### config.mk
export PLATFORM = ihp-sg13g2
export DESIGN_NAME = plate_result_mailbox_flat
export DESIGN_NICKNAME = d
export VERILOG_FILES = /design/src/rtl/plate_pkg.sv /design/src/rtl/plate_result_mailbox_if.sv /design/src/rtl/mailbox_fifo.sv /design/src/rtl/plate_result_mailbox.sv /design/src/flat_wrapper.sv
export SDC_FILE = /design/constraint.sdc
export NUM_CORES = 1
export LEC_CHECK = 0
export BUFFER_PORTS_ARGS = -buffer_cell sg13g2_buf_4
export CAP_MARGIN = 5
export CORE_ASPECT_RATIO = 1.25
export CORE_UTILIZATION = 30
export CTS_CLUSTER_SIZE = 4
export DETAILED_ROUTE_END_ITERATION = 12
export PLACE_DENSITY = 0.48
export RECOVER_POWER = 25
export SKIP_CTS_REPAIR_TIMING = 1
export SYNTH_ARGS = -nofsm -noshare
export SYNTH_HDL_FRONTEND = slang
export SYNTH_SLANG_ARGS = --single-unit
export TNS_END_PERCENT = 30
### constraint.sdc
create_clock -name clk -period 3.4 [get_ports clk]
set_input_delay 0.51 -clock clk [delete_from_list [all_inputs] [get_ports clk]]
set_output_delay 0.51 -clock clk [all_outputs]
set_load 0.03 [all_outputs]
### src/rtl/plate_pkg.sv
// Shared result-word types for the plate recognition datapath
// (OCR stage, result mailbox, HPS bridge).
package plate_pkg;

  localparam int unsigned RESULT_W = 64;

  typedef logic [RESULT_W-1:0] result_t;

endpackage

### src/rtl/plate_result_mailbox_if.sv
// Result mailbox bus: upstream result handshake plus the HPS-facing read,
// flush and event signals.
interface plate_result_mailbox_if #(
  parameter int unsigned DATA_W = 64,
  parameter int unsigned DEPTH  = 16
);

  localparam int unsigned CW = $clog2(DEPTH) + 1;

  logic              res_valid;
  logic              res_ready;
  logic [DATA_W-1:0] res_data;
  logic              hps_pop;
  logic              hps_flush;
  logic [DATA_W-1:0] hps_rd_data;
  logic              hps_empty;
  logic [CW-1:0]     hps_count;
  logic              event_ready;

  modport master (
    output res_valid, res_data, hps_pop, hps_flush,
    input  res_ready, hps_rd_data, hps_empty, hps_count, event_ready
  );

  modport slave (
    input  res_valid, res_data, hps_pop, hps_flush,
    output res_ready, hps_rd_data, hps_empty, hps_count, event_ready
  );

endinterface

### src/rtl/mailbox_fifo.sv
// Register-array FIFO with show-ahead head, occupancy count and synchronous flush.
// Exposes the next-state count so the owner can clamp its own bookkeeping.
module mailbox_fifo #(
  parameter int unsigned DATA_W = 64,
  parameter int unsigned DEPTH  = 16,
  localparam int unsigned AW    = $clog2(DEPTH),
  localparam int unsigned CW    = $clog2(DEPTH) + 1
) (
  input  logic              clk,
  input  logic              reset,
  input  logic              push,
  input  logic              pop,
  input  logic              flush,
  input  logic [DATA_W-1:0] wr_data,
  output logic [DATA_W-1:0] rd_data,
  output logic [CW-1:0]     count,
  output logic [CW-1:0]     count_next,
  output logic              full,
  output logic              empty
);

  logic [DATA_W-1:0] mem [DEPTH];
  logic [AW-1:0]     wr_ptr_q, rd_ptr_q;
  logic [CW-1:0]     count_q;
  logic              push_en, pop_en;

  assign full    = (count_q == CW'(DEPTH));
  assign empty   = (count_q == '0);
  assign push_en = push & ~full & ~flush;
  assign pop_en  = pop & ~empty & ~flush;

  always_comb begin
    count_next = count_q;
    if (flush) begin
      count_next = '0;
    end else if (push_en && !pop_en) begin
      count_next = count_q + CW'(1);
    end else if (pop_en && !push_en) begin
      count_next = count_q - CW'(1);
    end
  end

  always_ff @(posedge clk or posedge reset) begin
    if (reset) begin
      wr_ptr_q <= '0;
      rd_ptr_q <= '0;
      count_q  <= '0;
    end else begin
      count_q <= count_next;
      if (flush) begin
        wr_ptr_q <= '0;
        rd_ptr_q <= '0;
      end else begin
        if (push_en) wr_ptr_q <= wr_ptr_q + AW'(1);
        if (pop_en)  rd_ptr_q <= rd_ptr_q + AW'(1);
      end
    end
  end

  always_ff @(posedge clk) begin
    if (push_en) mem[wr_ptr_q] <= wr_data;
  end

  // Storage is not reset, so mask the head while empty to present zero.
  assign rd_data = empty ? '0 : mem[rd_ptr_q];
  assign count   = count_q;

endmodule

### src/rtl/plate_result_mailbox.sv
// Plate result mailbox: buffers OCR results for the HPS and emits a coalesced
// single-cycle event pulse on a pending-count threshold or a wait timeout.
module plate_result_mailbox
  import plate_pkg::*;
#(
  parameter int unsigned DATA_W       = RESULT_W,
  parameter int unsigned DEPTH        = 16,
  parameter int unsigned COALESCE_CNT = 4,
  parameter int unsigned TIMEOUT_CYC  = 1000000
) (
  input logic                   clk,
  input logic                   reset,
  plate_result_mailbox_if.slave mbx
);

  localparam int unsigned CW = $clog2(DEPTH) + 1;
  localparam int unsigned TW = $clog2(TIMEOUT_CYC) + 1;

  logic [CW-1:0] count, count_next;
  logic          full, empty;
  logic          push_acc;

  logic [CW-1:0] pending_q, pending_d, pending_inc, pending_next;
  logic [TW-1:0] timer_q, timer_d;
  logic          event_q, fire;

  mailbox_fifo #(
    .DATA_W (DATA_W),
    .DEPTH  (DEPTH)
  ) u_fifo (
    .clk        (clk),
    .reset      (reset),
    .push       (mbx.res_valid),
    .pop        (mbx.hps_pop),
    .flush      (mbx.hps_flush),
    .wr_data    (mbx.res_data),
    .rd_data    (mbx.hps_rd_data),
    .count      (count),
    .count_next (count_next),
    .full       (full),
    .empty      (empty)
  );

  assign push_acc = mbx.res_valid & ~full;

  always_comb begin
    pending_inc = pending_q;
    if (push_acc && pending_q != CW'(DEPTH)) pending_inc = pending_q + CW'(1);

    // Results the HPS already polled away must not be signalled.
    pending_next = (pending_inc > count_next) ? count_next : pending_inc;
    if (mbx.hps_flush) pending_next = '0;

    fire = !mbx.hps_flush &&
           ((pending_next >= CW'(COALESCE_CNT)) ||
            (pending_next != '0 && timer_q == TW'(TIMEOUT_CYC - 1)));

    pending_d = fire ? '0 : pending_next;
    timer_d   = (fire || pending_next == '0) ? '0 : timer_q + TW'(1);
  end

  always_ff @(posedge clk or posedge reset) begin
    if (reset) begin
      pending_q <= '0;
      timer_q   <= '0;
      event_q   <= 1'b0;
    end else begin
      pending_q <= pending_d;
      timer_q   <= timer_d;
      event_q   <= fire;
    end
  end

  assign mbx.res_ready   = ~full;
  assign mbx.hps_empty   = empty;
  assign mbx.hps_count   = count;
  assign mbx.event_ready = event_q;

endmodule

### src/flat_wrapper.sv
// flat-port wrapper written by rule: the top's interface ports become plain ports
module plate_result_mailbox_flat import plate_pkg::*;
#(
  parameter int unsigned DATA_W       = RESULT_W,
  parameter int unsigned DEPTH        = 16,
  parameter int unsigned COALESCE_CNT = 4,
  parameter int unsigned TIMEOUT_CYC  = 1000000
)
  (clk, reset, mbx_res_valid, mbx_res_data, mbx_hps_pop, mbx_hps_flush, mbx_res_ready, mbx_hps_rd_data, mbx_hps_empty, mbx_hps_count, mbx_event_ready);
  plate_result_mailbox_if #(.DATA_W(DATA_W), .DEPTH(DEPTH)) mbx_i ();
  input logic clk;
  input logic reset;
  input wire logic [$bits(mbx_i.res_valid)-1:0] mbx_res_valid;
  input wire logic [$bits(mbx_i.res_data)-1:0] mbx_res_data;
  input wire logic [$bits(mbx_i.hps_pop)-1:0] mbx_hps_pop;
  input wire logic [$bits(mbx_i.hps_flush)-1:0] mbx_hps_flush;
  output wire logic [$bits(mbx_i.res_ready)-1:0] mbx_res_ready;
  output wire logic [$bits(mbx_i.hps_rd_data)-1:0] mbx_hps_rd_data;
  output wire logic [$bits(mbx_i.hps_empty)-1:0] mbx_hps_empty;
  output wire logic [$bits(mbx_i.hps_count)-1:0] mbx_hps_count;
  output wire logic [$bits(mbx_i.event_ready)-1:0] mbx_event_ready;
  assign mbx_i.res_valid = mbx_res_valid;
  assign mbx_i.res_data = mbx_res_data;
  assign mbx_i.hps_pop = mbx_hps_pop;
  assign mbx_i.hps_flush = mbx_hps_flush;
  assign mbx_res_ready = mbx_i.res_ready;
  assign mbx_hps_rd_data = mbx_i.hps_rd_data;
  assign mbx_hps_empty = mbx_i.hps_empty;
  assign mbx_hps_count = mbx_i.hps_count;
  assign mbx_event_ready = mbx_i.event_ready;
  plate_result_mailbox #(.DATA_W(DATA_W), .DEPTH(DEPTH), .COALESCE_CNT(COALESCE_CNT), .TIMEOUT_CYC(TIMEOUT_CYC)) u_core (.clk(clk), .reset(reset), .mbx(mbx_i));
endmodule
## Word-level counts from Yosys, hierarchy flattened

Memory sizes are Yosys's and may differ from the RTL's.
Index checks and enable logic that the tools add are counted.

| storage, ports and cells | value |
|---|---|
| register bits | 40 |
| bits in latches | 0 |
| memory bits (writable) | 1024 |
| memory bits (read-only) | 0 |
| bits of input ports | 69 |
| memories | 1 |

Memories:

| name | depth | width | rd ports | clocked after Yosys merged registers in | write ports | RTL line | text |
|---|---|---|---|---|---|---|---|
| u_core.u_fifo.mem | 16 | 64 | 1 | 0 | 1 | mailbox_fifo.sv:22 | `logic [DATA_W-1:0] mem [DEPTH];` |

| operators by class | value |
|---|---|
| add/sub/neg operators | 6 |
| $mul | 0 |
| divide/modulo/power cells | 0 |
| order comparisons | 2 |
| eq/ne operators | 3 |
| shift operators | 0 |
| mux-type cells | 15 |
| bitwise gates (word level) | 7 |
| reduce and logical (&&, ||, !) cells | 15 |

Operators with widths:

| operator | number |
|---|---|
| two-way mux 64 bit | 1 |
| two-way mux 5 bit | 7 |
| adder 21 x 1 -> 21 bit, second input constant | 1 |
| == test 21 x 20 -> 1 bit, second input constant | 1 |
| two-way mux 21 bit | 1 |
| two-way mux 4 bit | 4 |
| adder 5 x 1 -> 5 bit, second input constant | 2 |
| logical NOT 5 bit | 2 |
| adder 4 x 1 -> 4 bit, second input constant | 2 |
| == test 5 bit, second input constant | 1 |
| greater-or-equal comparator 5 x 3 -> 1 bit, second input constant | 1 |
| greater-than comparator 5 bit | 1 |
| logical AND 1 bit | 5 |
| != test 5 bit, second input constant | 1 |
| nonzero test 5 bit | 1 |
| subtractor 5 x 1 -> 5 bit, second input constant | 1 |
| bitwise AND 1 bit | 4 |
| nonzero test 2 bit | 2 |
| logical NOT 1 bit | 3 |
| NOT 1 bit | 3 |
| logical OR 1 bit | 2 |
| two-way mux 1 bit | 2 |

## Depth between registers and ports, before layout

Gate-level depths: netlist of the first run.

| logic depth | value |
|---|---|
| depth after elaboration | 18 |
| mapped depth | 13 |
| depth with buffers taken out | 7 |

## Cells and area by module

Synthesis of the first run repeated with hierarchy kept, for this count alone.

| unflattened totals | value |
|---|---|
| cells, all modules | 3194 |
| area, all modules | 90855.4 µm² |

Modules (own cells, without submodules):

| module | instances | cells an instance | area each (µm²) | sequential area each (µm²) |
|---|---|---|---|---|
| mailbox_fifo | 1 | 3054 | 88427.8 | 50801.4 |
| plate_result_mailbox | 1 | 140 | 2427.6 | 1175.7 |

## Worst setup path before layout of the first run

Ideal clock, no wire load.

| path | value |
|---|---|
| kind | input-to-reg |
| start point | input port mbx_hps_pop |
| end point | register u_core.timer_q[15] |
| setup time | 0.120 ns |
| data arrival time | 1.734 ns |
| data required time | 3.280 ns |
| slack | 1.545 ns |
| stages on the path | 13 |
| cells stage by stage | buf_16 nor2b_1 buf_8 and4_1 a21oi_1 a22oi_1 buf_4 and4_2 buf_4 o21ai_1 buf_8 buf_16 nor2_2 |

| on the way | value |
|---|---|
| cells in the longest elaborated chain, start to end | 15 |

Ends and longest elaborated chain:

| what | RTL line | text |
|---|---|---|
| start, declared | flat_wrapper.sv:15 | `input wire logic [$bits(mbx_i.hps_pop)-1:0] mbx_hps_pop;` |
| bitwise AND 1 bit (*) (2 in a row) | mailbox_fifo.sv:30 | `assign pop_en = pop & ~empty & ~flush;` |
| logical AND 1 bit or logical NOT 1 bit (tied branches) | mailbox_fifo.sv:38, mailbox_fifo.sv:36 |  |
| two-way mux 5 bit or logical AND 1 bit (tied branches) | mailbox_fifo.sv:38, mailbox_fifo.sv:36 |  |
| two-way mux 5 bit (*) | mailbox_fifo.sv:36 | `end else if (push_en && !pop_en) begin` |
| two-way mux 5 bit (*) | mailbox_fifo.sv:34 | `if (flush) begin` |
| greater-than comparator 5 bit | plate_result_mailbox.sv:51 | `pending_next = (pending_inc > count_next) ? count_next : pending_inc;` |
| two-way mux 5 bit (*) | plate_result_mailbox.sv:51 |  |
| two-way mux 5 bit (*) | plate_result_mailbox.sv:52 | `if (mbx.hps_flush) pending_next = '0;` |
| branches (longest 4 deep; another with greater-or-equal comparator 5 x 3 -> 1 bit) | -- |  |
| logical OR 1 bit (*) | plate_result_mailbox.sv:59 | `timer_d = (fire \|\| pending_next == '0) ? '0 : timer_q + TW'(1);` |
| two-way mux 21 bit (*) | plate_result_mailbox.sv:59 |  |
| named net u_core.timer_d[15] | plate_result_mailbox.sv:24 | `logic [TW-1:0] timer_q, timer_d;` |
| end signal, assigned | plate_result_mailbox.sv:69 | `timer_q <= timer_d;` |
| end, declared | plate_result_mailbox.sv:24 |  |

Mark *: on every way through the listed nets, which the timed path passes.
A chain may end at the register's enable or synchronous reset.

## Worst setup path after layout of the first run

| path | value |
|---|---|
| start point | register u_core.u_fifo.rd_ptr_q[0] |
| end point | output port mbx_hps_rd_data[15] |

| on the way | value |
|---|---|
| cells in the longest elaborated chain, start to end | 2 |

Ends and longest elaborated chain:

| what | RTL line | text |
|---|---|---|
| start, declared | mailbox_fifo.sv:23 | `logic [AW-1:0] wr_ptr_q, rd_ptr_q;` |
| start signal, assigned | mailbox_fifo.sv:55 | `if (pop_en) rd_ptr_q <= rd_ptr_q + AW'(1);` |
| memory (16 x 64 bit) | -- |  |
| two-way mux 64 bit | mailbox_fifo.sv:65 | `assign rd_data = empty ? '0 : mem[rd_ptr_q];` |
| end, declared | flat_wrapper.sv:18 | `output wire logic [$bits(mbx_i.hps_rd_data)-1:0] mbx_hps_rd_data;` |

No other way between the ends.

==> out/results.txt, run 1 <==
Status: complete, but fails checks
Failing checks: fanout limit
Final-stage net count: 4721
Largest net degree at the start of global routing: 17
Final hold violation count: 0
Crit path buf inv count: 4
Via density: 5.85
Period minus WS final: 2.90 ns
Fmax achieved: 345 MHz
Post-Synthesis Cells: 3072
DP Cell Count: 4303
Synth area leader: dfrbpq_1
Die area: 0.340 mm^2
Worst Setup End Kind: output port
Top post-synthesis cells by area: dfrbpq_1 (58%), mux2_1 (21%), mux4_1 (14%), buf_1 (1.8%), buf_8 (1.6%)
Final design utilization: 38.8%
Area delta synth->final: 28.4%
Crit-path max FO: 8
RSZ-0062 raised after global routing: false
Psw: 7360 uW
Die Ht: 647 um
Worst setup margin: 0.504 ns
Minimum setup slack after placement: 0.592 ns
Static Leakage: 12.4 uW
Final setup viols: 0
DR DRC count: 0
Metal4 wire len: 786 um
Max Cap Viol: 0
Internal: 36700 uW
Via count: 27400
R2R Path Start: u_core.u_fifo.count[3]
CTS tree: built
Power per cell area: 381 mW/mm^2
Top Ports: 141
Fraction of power consumed by sequential logic: 43.1%
HPWL after detailed placement: 129000 um
Final TNS setup: 0 ns
GRT overflow: 0
Initial antenna violation count: 2
Reg2reg setup slack: 0.70 ns
DRT Metal2 WL: 95700 um
Number of CTS-inserted buffers: 347
CTS sink cnt: 1061
Top FF cell, synth: dfrbpq_1
Register area: 0.0520 mm^2
Maximum vdd drop: 5.27 mV
Cell area after synthesis: 0.0900 mm^2
YS warnings: 1
Clock root cell: buf_16
Detailed Route Iter0 Violations: 897
Clock Latency Late Sink: 0.43 ns
Routed Metal3 length: 84500 um
Worst setup SP type: flip-flop
Setup skew after layout: 0.0121 ns
HP Class: input pin to flip-flop
Clock Path Buffers: 4
Synth Register Bits: 1061
Synth unique cells: 40
Avg Inst Size Synth: 29.3 um^2
CP arrival: 2.39 ns
Crit. Startpoint: u_core.u_fifo.rd_ptr_q[0]
Site Rows: 161
Post-synth top area share: 57.8%
Sw frac: 16.7%
CP max stage cell: dfrbpq_1
Wirelength, routed: 181000 um
Final Non-Filler Cells: 4683
Most instantiated library cell after synthesis: dfrbpq_1
Routability Congestion: 0.458
Comb pwr share: 7.7%
Die W: 525 um
Period utilization: 85.2%
CP peak stage delay: 0.40 ns
Multi-input gate area: 0.0335 mm^2
Critical-path cell list: buf_2, buf_2, buf_1, mux4_1, mux4_1, and2_1, buf_4
First-pass GRT wire length: 262000 um
I/O Buffers: 140
Clk network pwr share: 49.2%
Core area: 0.298 mm^2
Overall Global Routing Usage: 6.86%
Commonest cells in the netlist: dfrbpq_1 (1061), mux2_1 (1024), mux4_1 (320), buf_1 (223), and2_1 (80)
Final slew viol count: 0
Initial Util: 30.2%
Top Metal Used: Metal4
Worst slew margin: 65.6%
Wirelength per Cell: 38.7 um
Vias in the first global route: 31200
Worst Max-Slew Pin Slew: 0.863 ns
Hold Startpoint: mbx_res_data[50]
Max-fanout violation count: 1
Clock-pin slew on the worst setup and hold paths: 0.02 ns
Seq/Total Area, Yosys: 57.8%
Post-DRT Antenna Nets: 0
Critical Path RT: 2.89 ns
Crit path kind: flip-flop to output port
Fillcell total: 17400
Crit path max-delay family: buffers and inverters
H-tree depth: 6
# Taps: 0
Drt pass-1 iters: 4
Layout cell share with drive strength beyond 1: 13.2%
## cell usage in the layout (no fill, tap or decap), types with 4 or more instances in the layout
| cell | synthesis | routed |
|---|---|---|
| dfrbpq_1 | 1061 | 1061 |
| mux2_1 | 1024 | 1024 |
| tiehi | 1 | 1024 |
| buf_16 | 3 | 377 |
| buf_1 | 223 | 363 |
| mux4_1 | 320 | 320 |
| buf_4 | 65 | 141 |
| and2_1 | 80 | 80 |
| buf_2 | 24 | 76 |
| nand2_1 | 23 | 30 |
| nor2_1 | 27 | 28 |
| xnor2_1 | 23 | 23 |
| inv_1 | 17 | 18 |
| nand3_1 | 16 | 16 |
| nand4_1 | 12 | 12 |
| nor2_2 | 13 | 12 |
| a21oi_1 | 10 | 10 |
| xor2_1 | 9 | 9 |
| nor3_1 | 3 | 7 |
| o21ai_1 | 6 | 6 |
| a221oi_1 | 6 | 6 |
| nor4_1 | 4 | 4 |
| nor2b_1 | 4 | 4 |
## flip-flops by register name (all words and copies together), names as in the netlist
| signal | cells |
|---|---|
| u_core.mbx.event_ready | 1 |
| u_core.u_fifo.rd_ptr_q | 4 |
| u_core.u_fifo.count | 5 |
| u_core.timer_q | 21 |
| u_core.pending_q | 2 |
| u_core.u_fifo.mem | 1024 |
| u_core.u_fifo.wr_ptr_q | 4 |
## per-stage QoR
| step | hold slack (ns) | power [uW] | cell area (um^2) |
|---|---|---|---|
| finish | 0.270 | 44100 | 116000 |
| global route | 0.0981 | 45200 | 116000 |
| global placement | 0.307 | 22500 | 98700 |
| CTS | 0.127 | 44300 | 116000 |
| floorplan | 0.298 | 21700 | 97400 |
| detailed placement | 0.309 | 22500 | 98700 |
## path summary, 6_finish.rpt
| check | to | cells past startpoint |
|---|---|---|
| worst max-delay path | mbx_hps_rd_data[15] | 7 |
| worst min-delay path | u_core.u_fifo.mem[13][50] | 2 |
| worst max register to register | u_core.u_fifo.mem[7][39] | 9 |
| worst min register to register | u_core.u_fifo.mem[12][18] | 1 |
| max in group asynchronous | u_core.timer_q[0] | 5 |
| min in group asynchronous | u_core.mbx.event_ready | 2 |
## power groups by stage
stage / Sequential, uW / Clock (uW) / Combinational (uW)
final: 19000 / 21700 / 3400
after global routing: 19100 / 22500 / 3680
after CTS: 19000 / 21800 / 3470
after detailed placement: 19100 / 0 / 3450
after global placement: 19100 / 0 / 3450
after floorplan: 18900 / 0 / 2760
## worst register-to-register path, stage by stage, from the launching register on
cell	delay [ns]
dfrbpq_1	0.27
nor4_1	0.10
a21oi_1	0.28
buf_1	0.19
and2_1	0.13
nand2_1	0.09
nor3_1	0.68
buf_2	0.40
buf_2	0.25
mux2_1	0.20
## cells by family after synthesis
kind of cell           share of synthesized area (%)
other                                        0.00806
flip-flops                                      57.8
multiplexers                                    34.2
AND/OR/NAND/NOR                                 2.21
XOR/XNOR                                       0.516
buffers and inverters                           4.96
AO/OA/AOI/OAI                                  0.337
## area by class of cell
cell class              instances  area share, %
inverters                      19         0.0926
multi-input cells            1615           29.0
diodes                          1        0.00471
tie cells                    1024           6.43
clock buffers                 377           14.8
repair buffers                584           4.72
clock inverters                 2         0.0110
flip-flops and latches       1061           45.0
## per-layer routing
| layer | global-route usage (%) | vias to the layer above |
|---|---|---|
| Metal2 | 15.9 | 12600 |
| Metal3 | 11.9 | 80 |
| Metal5 | 0 | - |
| Metal1 | - | 14700 |
| Metal4 | 0.00241 | 0 |
No activity file was read; power rests on OpenSTA's default activity.
==> run 2: changes to the inputs <==
--- a/config.mk
+++ b/config.mk
@@ -8,6 +8,7 @@
 export BUFFER_PORTS_ARGS = -buffer_cell sg13g2_buf_4
 export CAP_MARGIN = 5
 export CORE_ASPECT_RATIO = 1.25
+export CORE_MARGIN = 20
 export CORE_UTILIZATION = 30
 export CTS_CLUSTER_SIZE = 4
 export DETAILED_ROUTE_END_ITERATION = 12
==> run 2 against run 1 <==
Compared with the run above:
- the run still ends with fanout limit unresolved
- final cell count rose by 0.19%
- first-iteration DRC count decreased by 11%
- worst hold slack worse by 0.0078 ns
- sequential power is essentially flat
- combinational power barely moved
- critical endpoint is now mbx_hps_rd_data[26]
- largest cell class unchanged
==> out/results.txt, run 2 (same netlist as run 1, synthesis figures left out) <==
Maximum vdd drop: 10.8 mV
Critical Path RT: 2.89 ns
Clock Latency Late Sink: 0.45 ns
Worst Setup End Kind: output port
Die Ht: 652 um
Static Leakage: 12.4 uW
# Taps: 0
Reg with most FFs: u_core.u_fifo.mem
Setup skew after layout: 0.0253 ns
HPWL after detailed placement: 131000 um
Final TNS setup: 0 ns
Final slew viol count: 0
Overall Global Routing Usage: 6.79%
Period minus WS final: 2.94 ns
Final Power: 44100 uW
Multi-input gate area: 0.0335 mm^2
Crit. Startpoint: u_core.u_fifo.rd_ptr_q[0]
Initial antenna violation count: 0
Clock root cell: buf_16
Max Cap Viol: 0
Worst r2r path cells: 8
CP arrival: 2.43 ns
Die W: 530 um
Critical Path Sink: mbx_hps_rd_data[26]
GRT overflow: 0
Top Ports: 141
CTS tree: built
Post-DRT Antenna Nets: 0
Period utilization: 86.4%
Worst Max-Slew Pin Slew: 1.30 ns
RSZ-0062 raised after global routing: false
Most common cell after layout, fill and taps aside: dfrbpq_1
Largest net degree at the start of global routing: 17
Layout cell share with drive strength beyond 1: 12.7%
Most frequent cells in the layout: dfrbpq_1 (1061), mux2_1 (1024), tiehi (1024), buf_1 (392), buf_16 (377)
Clock Path Buffers: 4
Core area: 0.298 mm^2
Register area: 0.0520 mm^2
Reg2reg setup slack: 0.48 ns
I/O Buffers: 140
Max reg flops: 1024
Final hold violation count: 0
Die area: 0.346 mm^2
Worst slew margin: 48.3%
Max-fanout violation count: 1
Fmax achieved: 341 MHz
Detailed Route Iter0 Violations: 797
H-tree depth: 6
Crit-path max FO: 8
Fillcell total: 17400
Vias in the first global route: 31400
Power per cell area: 381 mW/mm^2
Crit path kind: flip-flop to output port
Routability Congestion: 0.471
CTS sink cnt: 1061
Final setup viols: 0
Via density: 5.82
N_diodes: 0
Drt pass-1 iters: 4
Number of CTS-inserted buffers: 347
Wirelength, routed: 182000 um
Site Rows: 161
R2R Path Start: u_core.u_fifo.count[1]
Initial Util: 30.2%
Clock-pin slew on the worst setup and hold paths: 0.02 ns
Status: complete, but fails checks
First-pass GRT wire length: 265000 um
Worst R2R End: u_core.u_fifo.mem[7][38]
Wirelength per Cell: 38.8 um
HP Class: input pin to flip-flop
Via count: 27300
Failing checks: fanout limit
Worst setup SP type: flip-flop
Final-stage net count: 4731
DR DRC count: 0
Area delta synth->final: 28.5%
run 2: cell types whose count changed in the layout (fill, tap and decap cells not counted):
cell	before	now
antennanp	1	0
buf_8	3	6
buf_2	76	53
buf_1	363	392
buf_4	141	142
nor3_2	2	0
nor3_1	7	9
run 2: critical path, stage by stage (launching register included):
cell	delay, ns
dfrbpq_1	0.41
buf_8	0.19
buf_2	0.20
buf_1	0.21
buf_2	0.23
mux4_1	0.28
mux4_1	0.24
and2_1	0.12
buf_4	0.10
run 2: final cells by class:
| class | instances | share of cell area, % |
|---|---|---|
| timing repair buffer | 594 | 4.79 |
| clock buffer | 377 | 14.8 |
| sequential | 1061 | 44.9 |
| tie | 1024 | 6.43 |
| inverter | 19 | 0.0926 |
| multi-input combinational | 1615 | 28.9 |
| clock inverter | 2 | 0.0110 |
run 2: worst min-delay path by stage:
stage,from,to,slack (ns),depth (start not counted)
after floorplan,u_core.timer_q[20],u_core.timer_q[20],0.30,2
after global placement,u_core.u_fifo.mem[13][46],u_core.u_fifo.mem[13][46],0.31,1
after detailed placement,u_core.u_fifo.mem[0][45],u_core.u_fifo.mem[0][45],0.31,1
after CTS,mbx_res_data[42],u_core.u_fifo.mem[15][42],0.13,2
after global routing,mbx_res_data[42],u_core.u_fifo.mem[15][42],0.08,2
final,mbx_res_data[42],u_core.u_fifo.mem[15][42],0.26,2
run 2: metal layers:
layer / global-route usage (%) / wire length (um) / vias up
Metal3: 11.8 / 86200 / 53
Metal4: 0 / 864 / 0
Metal2: 15.7 / 94900 / 12500
Metal1: - / - / 14700
Metal5: 0 / 0 / -
run 2: per-stage QoR:
step / setup slack [ns] / cell area [um^2] / hold WS [ns] / std cells / util, %
floorplan: 1.55 / 97400 / 0.298 / 4095 / -
global placement: 0.663 / 98700 / 0.308 / 4313 / 33.1
global route: 0.0955 / 116000 / 0.0827 / 4692 / 38.8
CTS: 0.271 / 116000 / 0.129 / 4692 / 38.9
finish: 0.464 / 116000 / 0.262 / 4692 / 38.8
detailed placement: 0.672 / 98700 / 0.309 / 4313 / 33.1
run 2: power breakdown:
part | internal [uW] | switching, uW
Combinational | 2070 | 1350
Sequential | 18500 | 429
Clock | 16100 | 5620
Total | 36700 | 7390
==> run 3: changes to the inputs <==
--- a/config.mk
+++ b/config.mk
@@ -12,7 +12,8 @@
 export CORE_UTILIZATION = 30
 export CTS_CLUSTER_SIZE = 4
 export DETAILED_ROUTE_END_ITERATION = 12
-export PLACE_DENSITY = 0.48
+export HOLD_SLACK_MARGIN = 0.02
+export PLACE_DENSITY = 0.5
 export RECOVER_POWER = 25
 export SKIP_CTS_REPAIR_TIMING = 1
 export SYNTH_ARGS = -nofsm -noshare
==> constraint.sdc (replaced) <==
create_clock -name clk -period 2.7 [get_ports clk]
set_input_delay 0.405 -clock clk [delete_from_list [all_inputs] [get_ports clk]]
set_output_delay 0.405 -clock clk [all_outputs]
set_load 0.03 [all_outputs]
==> run 3 against run 2 <==
Compared with the run above:
- the run still ends with fanout limit unresolved
- clock-buffer cell count unchanged
- setup slack worse by 0.16 ns
- die area unchanged
- global-route usage about the same
- clock power up 26%
- combinational power up 28%
- final cell count up 1.4%
- sequential cell count unchanged
==> out/results.txt, run 3 (same netlist as run 1, synthesis figures left out) <==
Metal4 wire len: 790 um
Initial antenna violation count: 0
Die area: 0.346 mm^2
Final-stage net count: 4799
Max Cap Viol: 0
Worst slew margin: 76.3%
Crit path kind: flip-flop to flip-flop
First-pass GRT wire length: 264000 um
# Taps: 0
Site Rows: 161
Worst Setup End Kind: flip-flop
CTS sink cnt: 1061
Detailed Route Iter0 Violations: 725
Number of CTS-inserted buffers: 347
Maximum vdd drop: 9.02 mV
Crit path buf inv count: 3
Vias in the first global route: 31400
Most common cell after layout, fill and taps aside: dfrbpq_1
Clock Path Buffers: 4
CP arrival: 2.71 ns
Final slew viol count: 0
HPWL after detailed placement: 131000 um
Fillcell total: 17200
Worst Max-Slew Pin Slew: 0.593 ns
Clock Latency Late Sink: 0.45 ns
CTS tree: built
Period utilization: 88.7%
Top Ports: 141
I/O Buffers: 140
DRT Metal2 WL: 96500 um
Clock root cell: buf_16
DP Cell Count: 4346
Critical-path cell list: nor4_1, a21oi_1, and2_1, nand2_1, nor3_1, buf_1, buf_1, buf_1, mux2_1
Wirelength per Cell: 38.2 um
Core area: 0.298 mm^2
DR DRC count: 0
Failing checks: fanout limit
Final Power: 55500 uW
Max reg flops: 1024
Crit path max-delay family: buffers and inverters
Status: complete, but fails checks
Max-fanout violation count: 1
Post-DRT Antenna Nets: 0
Layout cell share with drive strength beyond 1: 14.0%
RSZ-0062 raised after global routing: false
Final Non-Filler Cells: 4760
Routability Congestion: 0.469
Reg2reg setup slack: 0.31 ns
Overall Global Routing Usage: 6.75%
Via density: 5.83
Clock-pin slew on the worst setup and hold paths: 0.02 ns
Final hold violation count: 0
Routed Metal3 length: 84400 um
Worst setup SP type: flip-flop
CP max stage cell: buf_1
Power per cell area: 475 mW/mm^2
Reg with most FFs: u_core.u_fifo.mem
Drt pass-1 iters: 6
Most frequent cells in the layout: dfrbpq_1 (1060), mux2_1 (1024), tiehi (1024), buf_16 (377), buf_1 (360)
Critical Path RT: 3.02 ns
HP Class: input pin to flip-flop
Die W: 530 um
Initial Util: 30.2%
Wirelength, routed: 182000 um
Fmax achieved: 418 MHz
GRT overflow: 0
Area delta synth->final: 29.9%
H-tree depth: 6
Final TNS setup: 0 ns
Final setup viols: 0
CP dominant cell by count: buf_1
Crit-path max FO: 8
Static Leakage: 12.3 uW
CP peak stage delay: 0.41 ns
Largest net degree at the start of global routing: 17
Setup skew after layout: 0.0229 ns
Period minus WS final: 2.39 ns
Via count: 27800
N_diodes: 0
Die Ht: 652 um
run 3: cell types whose count changed in the layout (fill, tap and decap cells not counted), moves of 9 or more:
| cell | previous run | this run |
|---|---|---|
| buf_2 | 53 | 83 |
| dlygate4sd3_1 | 0 | 35 |
| buf_8 | 6 | 15 |
| buf_4 | 142 | 168 |
| buf_1 | 392 | 360 |
run 3: area by class of cell:
type | instances | area (um^2) | area share [%]
Sequential cell | 1061 | 52000 | 44.5
Timing Repair Buffer | 662 | 6740 | 5.77
Multi-Input combinational cell | 1615 | 33500 | 28.7
Clock inverter | 2 | 12.7 | 0.0109
Tie cell | 1024 | 7430 | 6.36
Clock buffer | 377 | 17100 | 14.6
Inverter | 19 | 107 | 0.0916
run 3: per-stage QoR:
stage / cell area (um^2) / util [%] / hold slack (ns) / setup slack [ns]
6_report: 117000 / 39.2 / 0.170 / 0.306
5_1_grt: 117000 / 39.2 / 0.0304 / 0.0206
4_1_cts: 117000 / 39.1 / -0.0151 / -0.0154
3_5_place_dp: 99500 / 33.4 / 0.309 / 0.208
3_3_place_gp: 99500 / 33.4 / 0.308 / 0.214
2_1_floorplan: 97400 / - / 0.298 / 0.950
run 3: where the power goes:
part           internal (uW)  switching (uW)  total [uW]
combinational           2670            1700        4380
clock                  20200            7050       27300
sequential             23400             528       23900
total                  46300            9280       55500
run 3: final timing paths:
check | startpoint | cells after the start | end
max | u_core.u_fifo.count[1] | 9 | u_core.u_fifo.mem[7][50]
min | mbx_res_data[59] | 2 | u_core.u_fifo.mem[4][59]
min in group asynchronous | reset | 2 | u_core.timer_q[0]
max in group asynchronous | reset | 4 | u_core.u_fifo.wr_ptr_q[3]
max reg2reg | u_core.u_fifo.count[1] | 9 | u_core.u_fifo.mem[7][50]
min reg2reg | u_core.u_fifo.mem[8][25] | 1 | u_core.u_fifo.mem[8][25]
run 3: per-layer routing:
layer / track usage, % / part of all wire, %
Metal2: 15.8 / 53
Metal3: 11.6 / 46
Metal4: 0.0167 / 0.43
Metal5: 0 / 0.0011
run 3: worst reg2reg max path: cells and delay by family, from the launching register on:
| family | cells | stage delay (ns) |
|---|---|---|
| simple gates | 4 | 0.63 |
| flops | 1 | 0.26 |
| mux | 1 | 0.22 |
| compound gates | 1 | 0.32 |
| buf+inv | 3 | 0.86 |
